--- src/rtl/shiftreg_chain_ctrl_if.sv ---
// Vector-in / stream-out bundle for shiftreg_chain_ctrl.
// The master side is the producer/consumer environment; the slave side is the sequencer.
interface shiftreg_chain_ctrl_if #(
  parameter int DEPTH = 4
);
  logic               vec_valid;
  logic               vec_ready;
  logic [DEPTH*8-1:0] vec_data;
  logic               out_valid;
  logic [7:0]         out_data;
  logic               out_last;

  modport master (
    output vec_valid,
    output vec_data,
    input  vec_ready,
    input  out_valid,
    input  out_data,
    input  out_last
  );

  modport slave (
    input  vec_valid,
    input  vec_data,
    output vec_ready,
    output out_valid,
    output out_data,
    output out_last
  );
endinterface

--- src/rtl/shiftreg_chain_ctrl.sv ---
// Sequencer for a chain of DEPTH int8 shift-register stages.
// It parallel-loads an accepted vector into the chain, counts DEPTH shift
// cycles and tags the serial stream leaving stage 0 with valid/last.
// A new vector can be accepted on the last beat, so back-to-back vectors
// stream without a bubble.
// Optional macro SRCTRL_REPEAT_EN: adds cfg_repeat and rotates the chain
// (tail fed from head) so that one vector is streamed cfg_repeat+1 times.
module shiftreg_chain_ctrl #(
  parameter int DEPTH = 4
) (
  input  logic               clk,
  input  logic               reset,
`ifdef SRCTRL_REPEAT_EN
  input  logic [3:0]         cfg_repeat,
`endif
  shiftreg_chain_ctrl_if.slave bus,
  output logic               sr_load,
  output logic [DEPTH*8-1:0] sr_pload,
  output logic [7:0]         sr_fill,
  input  logic [7:0]         sr_head,
  output logic               busy
);

  localparam int CW = $clog2(DEPTH) + 1;
  localparam logic [CW-1:0] LAST = CW'(DEPTH - 1);

  typedef enum logic {IDLE, SHIFT} state_t;

  state_t        state_reg, state_next;
  logic [CW-1:0] cnt_reg, cnt_next;
  logic          at_last;
  logic          rep_pending;
  logic          ready;
  logic          handshake;

`ifdef SRCTRL_REPEAT_EN
  logic [3:0] rep_reg, rep_next;

  assign rep_pending = (rep_reg != 4'd0);
  // Rotate: the element leaving the head re-enters at the tail.
  assign sr_fill     = sr_head;

  // Remaining extra passes for the vector in flight.
  always_ff @(posedge clk) begin
    if (!reset) rep_reg <= 4'd0;
    else        rep_reg <= rep_next;
  end
`else
  assign rep_pending = 1'b0;
  assign sr_fill     = 8'h00;
`endif

  // Vector slices go straight to the stage parallel inputs.
  generate
    for (genvar gi = 0; gi < DEPTH; gi++) begin : g_pload
      assign sr_pload[gi*8 +: 8] = bus.vec_data[gi*8 +: 8];
    end
  endgenerate

  assign bus.out_data  = sr_head;
  assign bus.out_valid = (state_reg == SHIFT);
  assign bus.out_last  = at_last;
  assign bus.vec_ready = ready;
  assign sr_load       = handshake;
  assign busy          = (state_reg != IDLE);

  // State and shift-counter registers.
  always_ff @(posedge clk) begin
    if (!reset) begin
      state_reg <= IDLE;
      cnt_reg   <= '0;
    end else begin
      state_reg <= state_next;
      cnt_reg   <= cnt_next;
    end
  end

  // Accept point, next state and counter advance.
  always_comb begin
    state_next = state_reg;
    cnt_next   = cnt_reg;
`ifdef SRCTRL_REPEAT_EN
    rep_next   = rep_reg;
`endif
    at_last    = (state_reg == SHIFT) && (cnt_reg == LAST);
    ready      = (state_reg == IDLE) || (at_last && !rep_pending);
    handshake  = bus.vec_valid && ready;

    case (state_reg)
      IDLE: begin
        if (handshake) begin
          state_next = SHIFT;
          cnt_next   = '0;
        end
      end
      SHIFT: begin
        if (!at_last) begin
          cnt_next = cnt_reg + CW'(1);
        end else if (rep_pending) begin
          // Chain has rotated back to element 0: start another pass.
          cnt_next = '0;
`ifdef SRCTRL_REPEAT_EN
          rep_next = rep_reg - 4'd1;
`endif
        end else if (handshake) begin
          cnt_next = '0;
        end else begin
          state_next = IDLE;
          cnt_next   = '0;
        end
      end
      default: begin
        state_next = IDLE;
        cnt_next   = '0;
      end
    endcase

`ifdef SRCTRL_REPEAT_EN
    if (handshake) rep_next = cfg_repeat;
`endif
  end

endmodule
--- src/flat_wrapper.sv ---
// flat-port wrapper written by rule: the top's interface ports become plain ports
module shiftreg_chain_ctrl_flat 
#(
  parameter int DEPTH = 4
)
  (clk, reset, sr_load, sr_pload, sr_fill, sr_head, busy, bus_vec_valid, bus_vec_data, bus_vec_ready, bus_out_valid, bus_out_data, bus_out_last);
  shiftreg_chain_ctrl_if #(.DEPTH(DEPTH)) bus_i ();
  input  logic clk;
  input  logic reset;
  output logic sr_load;
  output logic [DEPTH*8-1:0] sr_pload;
  output logic [7:0] sr_fill;
  input  logic [7:0] sr_head;
  output logic busy;
  input wire logic [$bits(bus_i.vec_valid)-1:0] bus_vec_valid;
  input wire logic [$bits(bus_i.vec_data)-1:0] bus_vec_data;
  output wire logic [$bits(bus_i.vec_ready)-1:0] bus_vec_ready;
  output wire logic [$bits(bus_i.out_valid)-1:0] bus_out_valid;
  output wire logic [$bits(bus_i.out_data)-1:0] bus_out_data;
  output wire logic [$bits(bus_i.out_last)-1:0] bus_out_last;
  assign bus_i.vec_valid = bus_vec_valid;
  assign bus_i.vec_data = bus_vec_data;
  assign bus_vec_ready = bus_i.vec_ready;
  assign bus_out_valid = bus_i.out_valid;
  assign bus_out_data = bus_i.out_data;
  assign bus_out_last = bus_i.out_last;
  shiftreg_chain_ctrl #(.DEPTH(DEPTH)) u_core (.clk(clk), .reset(reset), .bus(bus_i), .sr_load(sr_load), .sr_pload(sr_pload), .sr_fill(sr_fill), .sr_head(sr_head), .busy(busy));
endmodule
--- config.mk ---
export PLATFORM = ihp-sg13g2
export DESIGN_NAME = shiftreg_chain_ctrl_flat
export DESIGN_NICKNAME = d
export VERILOG_FILES = /design/src/rtl/shiftreg_chain_ctrl_if.sv /design/src/rtl/shiftreg_chain_ctrl.sv /design/src/flat_wrapper.sv
export SDC_FILE = /design/constraint.sdc
export NUM_CORES = 1
export LEC_CHECK = 0
export ABC_AREA = 1
export BUFFER_PORTS_ARGS = -buffer_cell sg13g2_buf_2
export CORE_AREA = 22 22 85 88
export CTS_CLUSTER_SIZE = 6
export DETAILED_ROUTE_END_ITERATION = 10
export DIE_AREA = 0 0 107 110
export PLACE_DENSITY_LB_ADDON = 0.25
export SYNTH_ARGS = -nofsm -noshare
export SYNTH_HDL_FRONTEND = slang
export SYNTH_SLANG_ARGS = --single-unit
--- constraint.sdc ---
create_clock -name clk -period 0.8 [get_ports clk]
set_input_delay 0.08 -clock clk [delete_from_list [all_inputs] [get_ports clk]]
set_output_delay 0.08 -clock clk [all_outputs]
set_load 0.02 [all_outputs]
==> impl_metrics.yaml, run 1 <==
status:
  status: "completed"
clock_tree:
  clock_latency_ns: 0.13
  cts_tree: "done"
  root_buffer: "buf_2"
  cts_htree_levels: 1
  hold_buffers: 0
  cts_buffers: 3
  clkSinkCount: 4
  clockBufferDepth: 2
  path_clk_slew_ns: 0.03
final_layout:
  drive_gt1_frac: 0.3043
  num_antenna_cells: 0
  final_util: 0.1325
  largest_reg_flops: 3
  finalNetCount: 91
  final_cells: 46
  area_growth_pct: -24.36
power:
  swShare: 0.2003
  leakagePower_nw: 216.6
  p_int_mw: 0.3723
  ir_drop_v: 0.001813
  power_mw: 0.4658
  p_per_area_mw_per_mm2: 870.3
  p_comb_frac: 0.126
  clock_power_share: 0.256
  power.share.sequential: 0.618
  power_switching_mw: 0.09329
sta:
  drv_slew: 0
  drv_fanout: 0
  max_freq_mhz: 1287
  fin_ws_ns: 0.02314
  post-route-period-util: 0.9711
  setup_tns_ns: 0
  skew_ns: 0.0005733
  rsz0062_at_grt: "true"
  relSlewSlack: 0.9496
  hold_viol_final: 0
  worstMarginPinSlew_ns: 0.1264
  setup_viol: 0
  fin_crit_ns: 0.7769
drt:
  antenna_left: 0
  drt-initial-drc-count: 9
  wl_metal4_um: 12
  top_layer: "Metal4"
  drcViolationCount: 0
  first_pass_iters: 2
  dr_wl_metal3_um: 501
  wl_mm: 1.051
  wl_metal2_um: 537
  vias: 213
  vias_per_cell: 4.630
  wire_per_inst_um: 22.85
worst_setup_path:
  critPathBufInv: 2
  crit_chain: "nand2_2 > o21ai_1 > buf_1 > buf_2"
  rr_startpoint: "u_core.cnt_reg[1]"
  crit_path_end: "bus_vec_ready"
  start_kind: "register"
  critPathArrivalTime_ns: 0.70
  critical_path_class: "reg -> out"
  end_kind: "output port"
  r2r_end: "u_core.bus.out_valid"
  crit_fanout: 3
  timing.reg2reg.worst_path_depth: 5
  critPathTopFamily: "buffers and inverters"
  r2r_setup_slack_ns: 0.09
  crit_slowest_cell: "dfrbpq_2"
  cp-startpoint: "u_core.cnt_reg[1]"
  critPathMaxStageDelay_ns: 0.19
  path_depth: 4
  critPathRequiredTime_ns: 0.72
die:
  start_util: 0.1751
  fp.coreArea_mm2: 0.004041
  boundaryPins: 96
  die_w_um: 107
  tap_cells: 0
  fp.dieArea_mm2: 0.01177
  die_h_um: 110
  rows: 17
yosys:
  syn_area_per_cell_um2: 9.693
  synthCells: 73
  synth_most_common_cell: "buf_1"
  synthFlopType: "dfrbpq_1"
  synth_area_um2: 707.6
  ys_types: 13
  synth_top_cells_by_area: "buf_1, dfrbpq_1, inv_1"
  yosysWarnings: 1
  ys_seq_area_frac: 0.2769
  ys_top_cells_by_count: "buf_1, inv_1, dfrbpq_1"
  synth.largest_area_cell: "buf_1"
  synth_top_area_share: 0.5026
  ys_ff_latch: 4
placed_design:
  dpl.cell_count: 41
  io_buffers: 7
  pre_cts_ws_ns: 0.1315
  place_congestion: 0.4614
global_routing:
  overflow: 0
  antenna_found_initial: 0
  track_usage: 0.01348
  grt_first_pass_wirelength_mm: 1.584
  grt_max_degree: 7
  first_global_vias: 247
hold_path:
  min_path_type: "in -> reg"
job:
  maxCapViolations: 0
==> cells by family (layout without fill, tap and decap cells) <==
family,count (synthesis),after routing,share of synthesized area
AOI/OAI and AO/OA,5,5,0.06410
DFF,4,4,0.2769
and+or+nand+nor,8,8,0.09744
buffers and inverters,54,17,0.5410
other,2,12,0.02051
==> worst min path at each step <==
stage	start	to	slack (ns)	cells after the start
after global placement	sr_head[4]	bus_out_data[4]	0.16	0
after detailed placement	sr_head[4]	bus_out_data[4]	0.16	0
after CTS	reset	u_core.bus.out_valid	0.13	3
after floorplan	reset	u_core.bus.out_valid	0.18	2
after global routing	reset	u_core.bus.out_valid	0.13	3
final	reset	u_core.bus.out_valid	0.13	3
==> layout by cell type (no fill, tap or decap) <==
cell,netlist,final
buf_2,0,10
tielo,1,8
inv_1,5,5
tiehi,1,4
a21oi_1,3,3
dfrbpq_2,0,3
nor3_1,2,2
o21ai_1,2,2
nor2_1,2,2
buf_1,49,2
nand2_1,1,1
nand2_2,1,1
and2_1,1,1
nor2b_1,1,1
dfrbpq_1,4,1
==> cell type report <==
class,instances,area [um2]
timing repair buffer,9,78.02
tie,12,87.09
multi-input combinational,13,114.3
clock buffer,3,27.22
fill,318,3505
sequential,4,201.4
inverter,5,27.22
==> tightest hold or removal path, stage by stage <==
cell and delay [ns]:
buf_2 0.06, inv_1 0.05, a21oi_1 0.04
==> what timing repair did <==
| item | CTS | global route |
|---|---|---|
| cloned | 0 | 0 |
| pin swaps | 1 | 1 |
| setup buffers | 2 | 0 |
| setup endpoints to repair | 2 | 4 |
| gates resized for setup | 1 | 2 |
==> power by group through the flow <==
stage | combinational (mW) | sequential, mW | clock, mW
floorplan | 0.147 | 0.288 | 0
global placement | 0.0547 | 0.288 | 0
detailed placement | 0.0539 | 0.287 | 0
CTS | 0.0571 | 0.286 | 0.122
global route | 0.0664 | 0.289 | 0.135
finish | 0.0585 | 0.288 | 0.119
==> routing by layer <==
layer / global-route usage / up-vias
Metal5: 0 / -
Metal4: 0.001634 / 0
Metal3: 0.02357 / 8
Metal2: 0.02941 / 96
Metal1: - / 109
==> stage by stage <==
step,area [um2],hold slack [ns]
6_report,535.2,0.1286
5_1_grt,535.2,0.1341
4_1_cts,531.6,0.1272
3_5_place_dp,488.1,0.1601
3_3_place_gp,488.1,0.1601
2_1_floorplan,780.2,0.1830
Note: power is estimated with default switching activity, not from simulation.
==> run 2: changes to the inputs <==
--- a/config.mk
+++ b/config.mk
@@ -5,7 +5,7 @@
 export SDC_FILE = /design/constraint.sdc
 export NUM_CORES = 1
 export LEC_CHECK = 0
-export ABC_AREA = 1
+export ABC_AREA = 0
 export BUFFER_PORTS_ARGS = -buffer_cell sg13g2_buf_2
 export CORE_AREA = 22 22 85 88
 export CTS_CLUSTER_SIZE = 6
==> run 2 against run 1 <==
Clock power is essentially flat. Critical path depth is the same. Fmax shrank 2.2%. Sequential cell count is the same. Largest cell class unchanged. Largest power group unchanged.
==> impl_metrics.yaml, run 2 <==
sta:
  drv_fanout: 0
  hold_viol_final: 0
  relSlewSlack: 0.9502
  drv_slew: 0
  max_freq_mhz: 1258
  rsz0062_at_grt: "true"
  post-route-period-util: 0.9934
  skew_ns: 0.0001773
  worstMarginPinSlew_ns: 0.1248
  fin_crit_ns: 0.7947
  setup_viol: 0
worst_setup_path:
  crit_slowest_cell: "dfrbpq_2"
  start_kind: "register"
  end_kind: "output port"
  critPathRequiredTime_ns: 0.72
  critical_path_class: "reg -> out"
  crit_chain: "nand2_2 > o21ai_1 > and2_1 > buf_8"
  crit_fanout: 3
  critPathArrivalTime_ns: 0.71
  r2r_setup_slack_ns: 0.08
  critPathMaxStageDelay_ns: 0.19
yosys:
  syn_area_per_cell_um2: 9.818
  synth.largest_area_cell: "buf_1"
  synth_top_cells_by_area: "buf_1, dfrbpq_1, a21oi_1"
  synth_most_common_cell: "buf_1"
  synth_area_um2: 716.7
  synthCells: 73
  ys_seq_area_frac: 0.2734
  synth_top_area_share: 0.4962
  ys_ff_latch: 4
  yosysWarnings: 1
  ys_top_cells_by_count: "buf_1, a21oi_1, dfrbpq_1, inv_1"
  ys_types: 13
  synthFlopType: "dfrbpq_1"
drt:
  wl_metal4_um: 3
  wl_mm: 1.221
  drt-initial-drc-count: 0
  vias_per_cell: 4.625
  dr_wl_metal3_um: 550
  first_pass_iters: 1
  wl_metal2_um: 667
  vias: 222
  drcViolationCount: 0
  antenna_left: 0
  wire_per_inst_um: 25.44
die:
  tap_cells: 0
  start_util: 0.1774
  fp.dieArea_mm2: 0.01177
  boundaryPins: 96
  die_h_um: 110
  die_w_um: 107
  rows: 17
  fp.coreArea_mm2: 0.004041
final_layout:
  seq_area_um2: 201.4
  finalNetCount: 93
  multiInputGateArea_um2: 128.8
  fillCellCount: 319
  drive_gt1_frac: 0.3125
  area_growth_pct: -17.72
  largest_reg_flops: 3
  final_cell_mix: "buf_2, tielo, inv_1, a21oi_1, tiehi"
  final_cells: 48
  num_antenna_cells: 0
  final_common_cell: "buf_2"
clock_tree:
  cts_buffers: 3
  cts_htree_levels: 1
  clock_latency_ns: 0.13
  path_clk_slew_ns: 0.03
  hold_buffers: 0
  clkSinkCount: 4
  cts_tree: "done"
  clockBufferDepth: 2
  root_buffer: "buf_2"
global_routing:
  grt_max_degree: 9
  first_global_vias: 221
  grt_first_pass_wirelength_mm: 1.648
  track_usage: 0.01528
  overflow: 0
  antenna_found_initial: 0
job:
  maxCapViolations: 0
placed_design:
  place_congestion: 0.4761
  io_buffers: 7
  hpwl_mm: 1.012
  dpl.cell_count: 41
status:
  status: "completed"
power:
  ir_drop_v: 0.003467
  leakagePower_nw: 213.6
  p_per_area_mw_per_mm2: 819.3
  power_mw: 0.4831
hold_path:
  min_path_type: "in -> reg"
## run 2: cell types whose count changed in the layout (fill, tap and decap cells not counted)
cell	change
buf_8	+2
a21oi_1	+1
buf_1	+1
buf_2	-1
inv_1	-1
nand2_1	-1
nand3b_1	+1
## run 2: per-layer routing
| layer | global-route usage | up-vias | share of wire |
|---|---|---|---|
| Metal5 | 0 | - | 0 |
| Metal4 | 0.0004085 | 0 | 0.0025 |
| Metal3 | 0.02675 | 4 | 0.45 |
| Metal2 | 0.03472 | 103 | 0.55 |
| Metal1 | - | 115 | - |
## run 2: final timing paths
kind                                   startpoint              endpoint  cells past startpoint
worst min-delay path                bus_vec_valid  u_core.bus.out_valid                      3
worst max-delay path            u_core.cnt_reg[1]               sr_load                      4
worst max register to register  u_core.cnt_reg[1]  u_core.bus.out_valid                      5
worst min register to register  u_core.cnt_reg[2]     u_core.cnt_reg[2]                      2
## run 2: logic make-up after synthesis
kind of cell / Yosys count / synth area share
DFF: 4 / 0.2734
other: 2 / 0.02025
AOI/OAI and AO/OA: 6 / 0.07595
and+or+nand+nor: 8 / 0.1038
buffers and inverters: 53 / 0.5266
## run 2: power breakdown
part / internal [mW] / switching [mW]
combinational: 0.0295 / 0.0451
clock: 0.0730 / 0.0470
sequential: 0.283 / 0.00574
total: 0.385 / 0.0978
## run 2: stage by stage
stage	hold slack (ns)	setup slack [ns]	TNS [ns]	util	cell area, um2
finish	0.1233	0.005259	0	0.1459	589.7
global route	0.1239	-0.03179	-0.04878	0.1459	589.7
CTS	0.1177	-0.006504	-0.006504	0.1473	595.1
detailed placement	0.1601	0.08403	0	0.1230	497.1
global placement	0.1601	0.1074	0	0.1230	497.1
floorplan	0.1801	0.01982	0	-	789.3
## run 2: critical path, delay by kind of cell (launching register included)
kind,cells,cell delay (ns)
buf+inv,1,0.08
flops,1,0.19
simple gates,2,0.19
compound gates,1,0.12
## run 2: repair_timing
action / CTS / global route
cloned: 0 / 0
setup buffers: 5 / 0
setup endpoints to repair: 1 / 4
pin swaps: 3 / 2
resized for setup: 5 / 1
## run 2: cell type report
cell class / count / share of cell area
Sequential cell: 4 / 0.3415
Multi-Input combinational cell: 14 / 0.2185
Tie cell: 12 / 0.1477
Timing Repair Buffer: 11 / 0.2092
Inverter: 4 / 0.03692
Clock buffer: 3 / 0.04615
==> run 3: changes to the inputs <==
--- a/config.mk
+++ b/config.mk
@@ -11,7 +11,6 @@
 export CTS_CLUSTER_SIZE = 6
 export DETAILED_ROUTE_END_ITERATION = 10
 export DIE_AREA = 0 0 107 110
-export PLACE_DENSITY_LB_ADDON = 0.25
 export SYNTH_ARGS = -nofsm -noshare
 export SYNTH_HDL_FRONTEND = slang
 export SYNTH_SLANG_ARGS = --single-unit
==> constraint.sdc (replaced) <==
create_clock -name clk -period 0.8 [get_ports clk]
set_input_delay 0.04 -clock clk [delete_from_list [all_inputs] [get_ports clk]]
set_output_delay 0.04 -clock clk [all_outputs]
set_load 0.1 [all_outputs]
==> run 3 against run 2 <==
Critical endpoint unchanged. The flow now finishes with violations (negative setup slack). First-iteration DRC count up 9. Register-to-register slack barely moved. Sequential power barely moved. Cell count rose by 13%. Sequential cell count stayed put. Critical path depth did not move.
==> impl_metrics.yaml, run 3 (synthesized netlist as in run 2, its figures left out) <==
global_routing:
  antenna_found_initial: 0
  grt_max_degree: 9
  grt_first_pass_wirelength_mm: 1.670
  overflow: 0
  track_usage: 0.01519
  first_global_vias: 248
worst_setup_path:
  crit_slowest_cell: "dfrbpq_2"
  cp-startpoint: "u_core.cnt_reg[0]"
  critPathMaxStageDelay_ns: 0.19
  crit_chain: "nand2_2 > o21ai_1 > and2_2 > buf_16"
  end_kind: "output port"
  start_kind: "register"
  crit_fanout: 3
  rr_startpoint: "u_core.cnt_reg[0]"
  critPathRequiredTime_ns: 0.76
  critPathArrivalTime_ns: 0.79
  critical_path_class: "reg -> out"
die:
  fp.coreArea_mm2: 0.004041
  die_h_um: 110
  rows: 17
  boundaryPins: 96
  tap_cells: 0
  die_w_um: 107
  start_util: 0.1774
  fp.dieArea_mm2: 0.01177
drt:
  wire_per_inst_um: 23.59
  antenna_left: 0
  first_pass_iters: 2
  drt-initial-drc-count: 9
  vias_per_cell: 4.926
  vias: 266
  drcViolationCount: 0
  wl_mm: 1.274
hold_path:
  min-delay-start: "sr_head[4]"
  min_path_type: "in -> out"
clock_tree:
  clock_latency_ns: 0.14
  hold_buffers: 0
  clockBufferDepth: 2
  root_buffer: "buf_2"
  cts_tree: "done"
  cts_buffers: 3
  cts_htree_levels: 1
  path_clk_slew_ns: 0.03
  clkSinkCount: 4
final_layout:
  drive_gt1_frac: 0.2778
  final_cells: 54
  area_growth_pct: -7.848
  final_cell_mix: "buf_1, tielo, buf_2"
  largest_reg_flops: 3
  final_util: 0.1634
  num_antenna_cells: 0
  finalNetCount: 99
  final_common_cell: "buf_1"
sta:
  post-route-period-util: 1.031
  fin_ws_ns: -0.02510
  fin_crit_ns: 0.8251
  relSlewSlack: 0.9144
  worstMarginPinSlew_ns: 0.2146
  drv_slew: 0
  skew_ns: 0.001187
  hold_viol_final: 0
  rsz0062_at_grt: "true"
  max_freq_mhz: 1212
  setup_viol: 2
  drv_fanout: 0
  holdWs_ns: 0.08008
placed_design:
  io_buffers: 7
  hpwl_um: 911.6
  place_congestion: 0.4956
  dpl.cell_count: 41
power:
  power_mw: 0.5930
  p_per_area_mw_per_mm2: 897.9
  leakagePower_nw: 210.8
  ir_drop_v: 0.001608
job:
  maxCapViolations: 0
status:
  violations: "negative setup slack"
  status: "finished, violations left"
## run 3: through the flow
stage	setup TNS, ns	setup WS, ns	area, um2
global placement	0	0.1178	538.9
CTS	-0.03858	-0.01990	616.9
global route	-0.1839	-0.07883	660.4
floorplan	-2.200	-0.7402	794.7
finish	-0.03295	-0.02510	660.4
detailed placement	0	0.09985	538.9
## run 3: path summary, 6_finish.rpt
| kind | end | slack, ns | depth (start not counted) |
|---|---|---|---|
| min reg2reg | u_core.cnt_reg[2] | 0.30 | 2 |
| max reg2reg | u_core.cnt_reg[1] | 0.08 | 5 |
| min | bus_out_data[4] | 0.08 | 0 |
| max | sr_load | -0.03 | 4 |
## run 3: power by group
group | internal [mW] | total [mW] | switching (mW)
Clock | 0.0730 | 0.121 | 0.0480
Combinational | 0.0379 | 0.184 | 0.146
Sequential | 0.283 | 0.288 | 0.00561
## run 3: worst max-delay path, delay by kind of cell, from the launching register on
family | cells | cell delay [ns]
flops | 1 | 0.19
buf+inv | 1 | 0.09
compound gates | 1 | 0.14
simple gates | 2 | 0.22
## run 3: cell type report
type | instances | area (um2)
inverter | 4 | 21.77
fill | 311 | 3380
tie | 12 | 87.09
multi-input combinational | 14 | 130.6
sequential | 4 | 201.4
timing repair buffer | 17 | 192.3
clock buffer | 3 | 27.22
## run 3: timing repair
item,CTS,global route
setup buffers,6,4
endpoints found under the setup margin,2,3
pin swaps,3,3
gates resized for setup,2,2
## run 3: metal layers
layer | vias to the layer above | GRT usage | wire [um]
Metal4 | 0 | 0.001634 | 25
Metal1 | 127 | - | -
Metal2 | 129 | 0.03431 | 640
Metal5 | - | 0 | 0
Metal3 | 10 | 0.02580 | 608
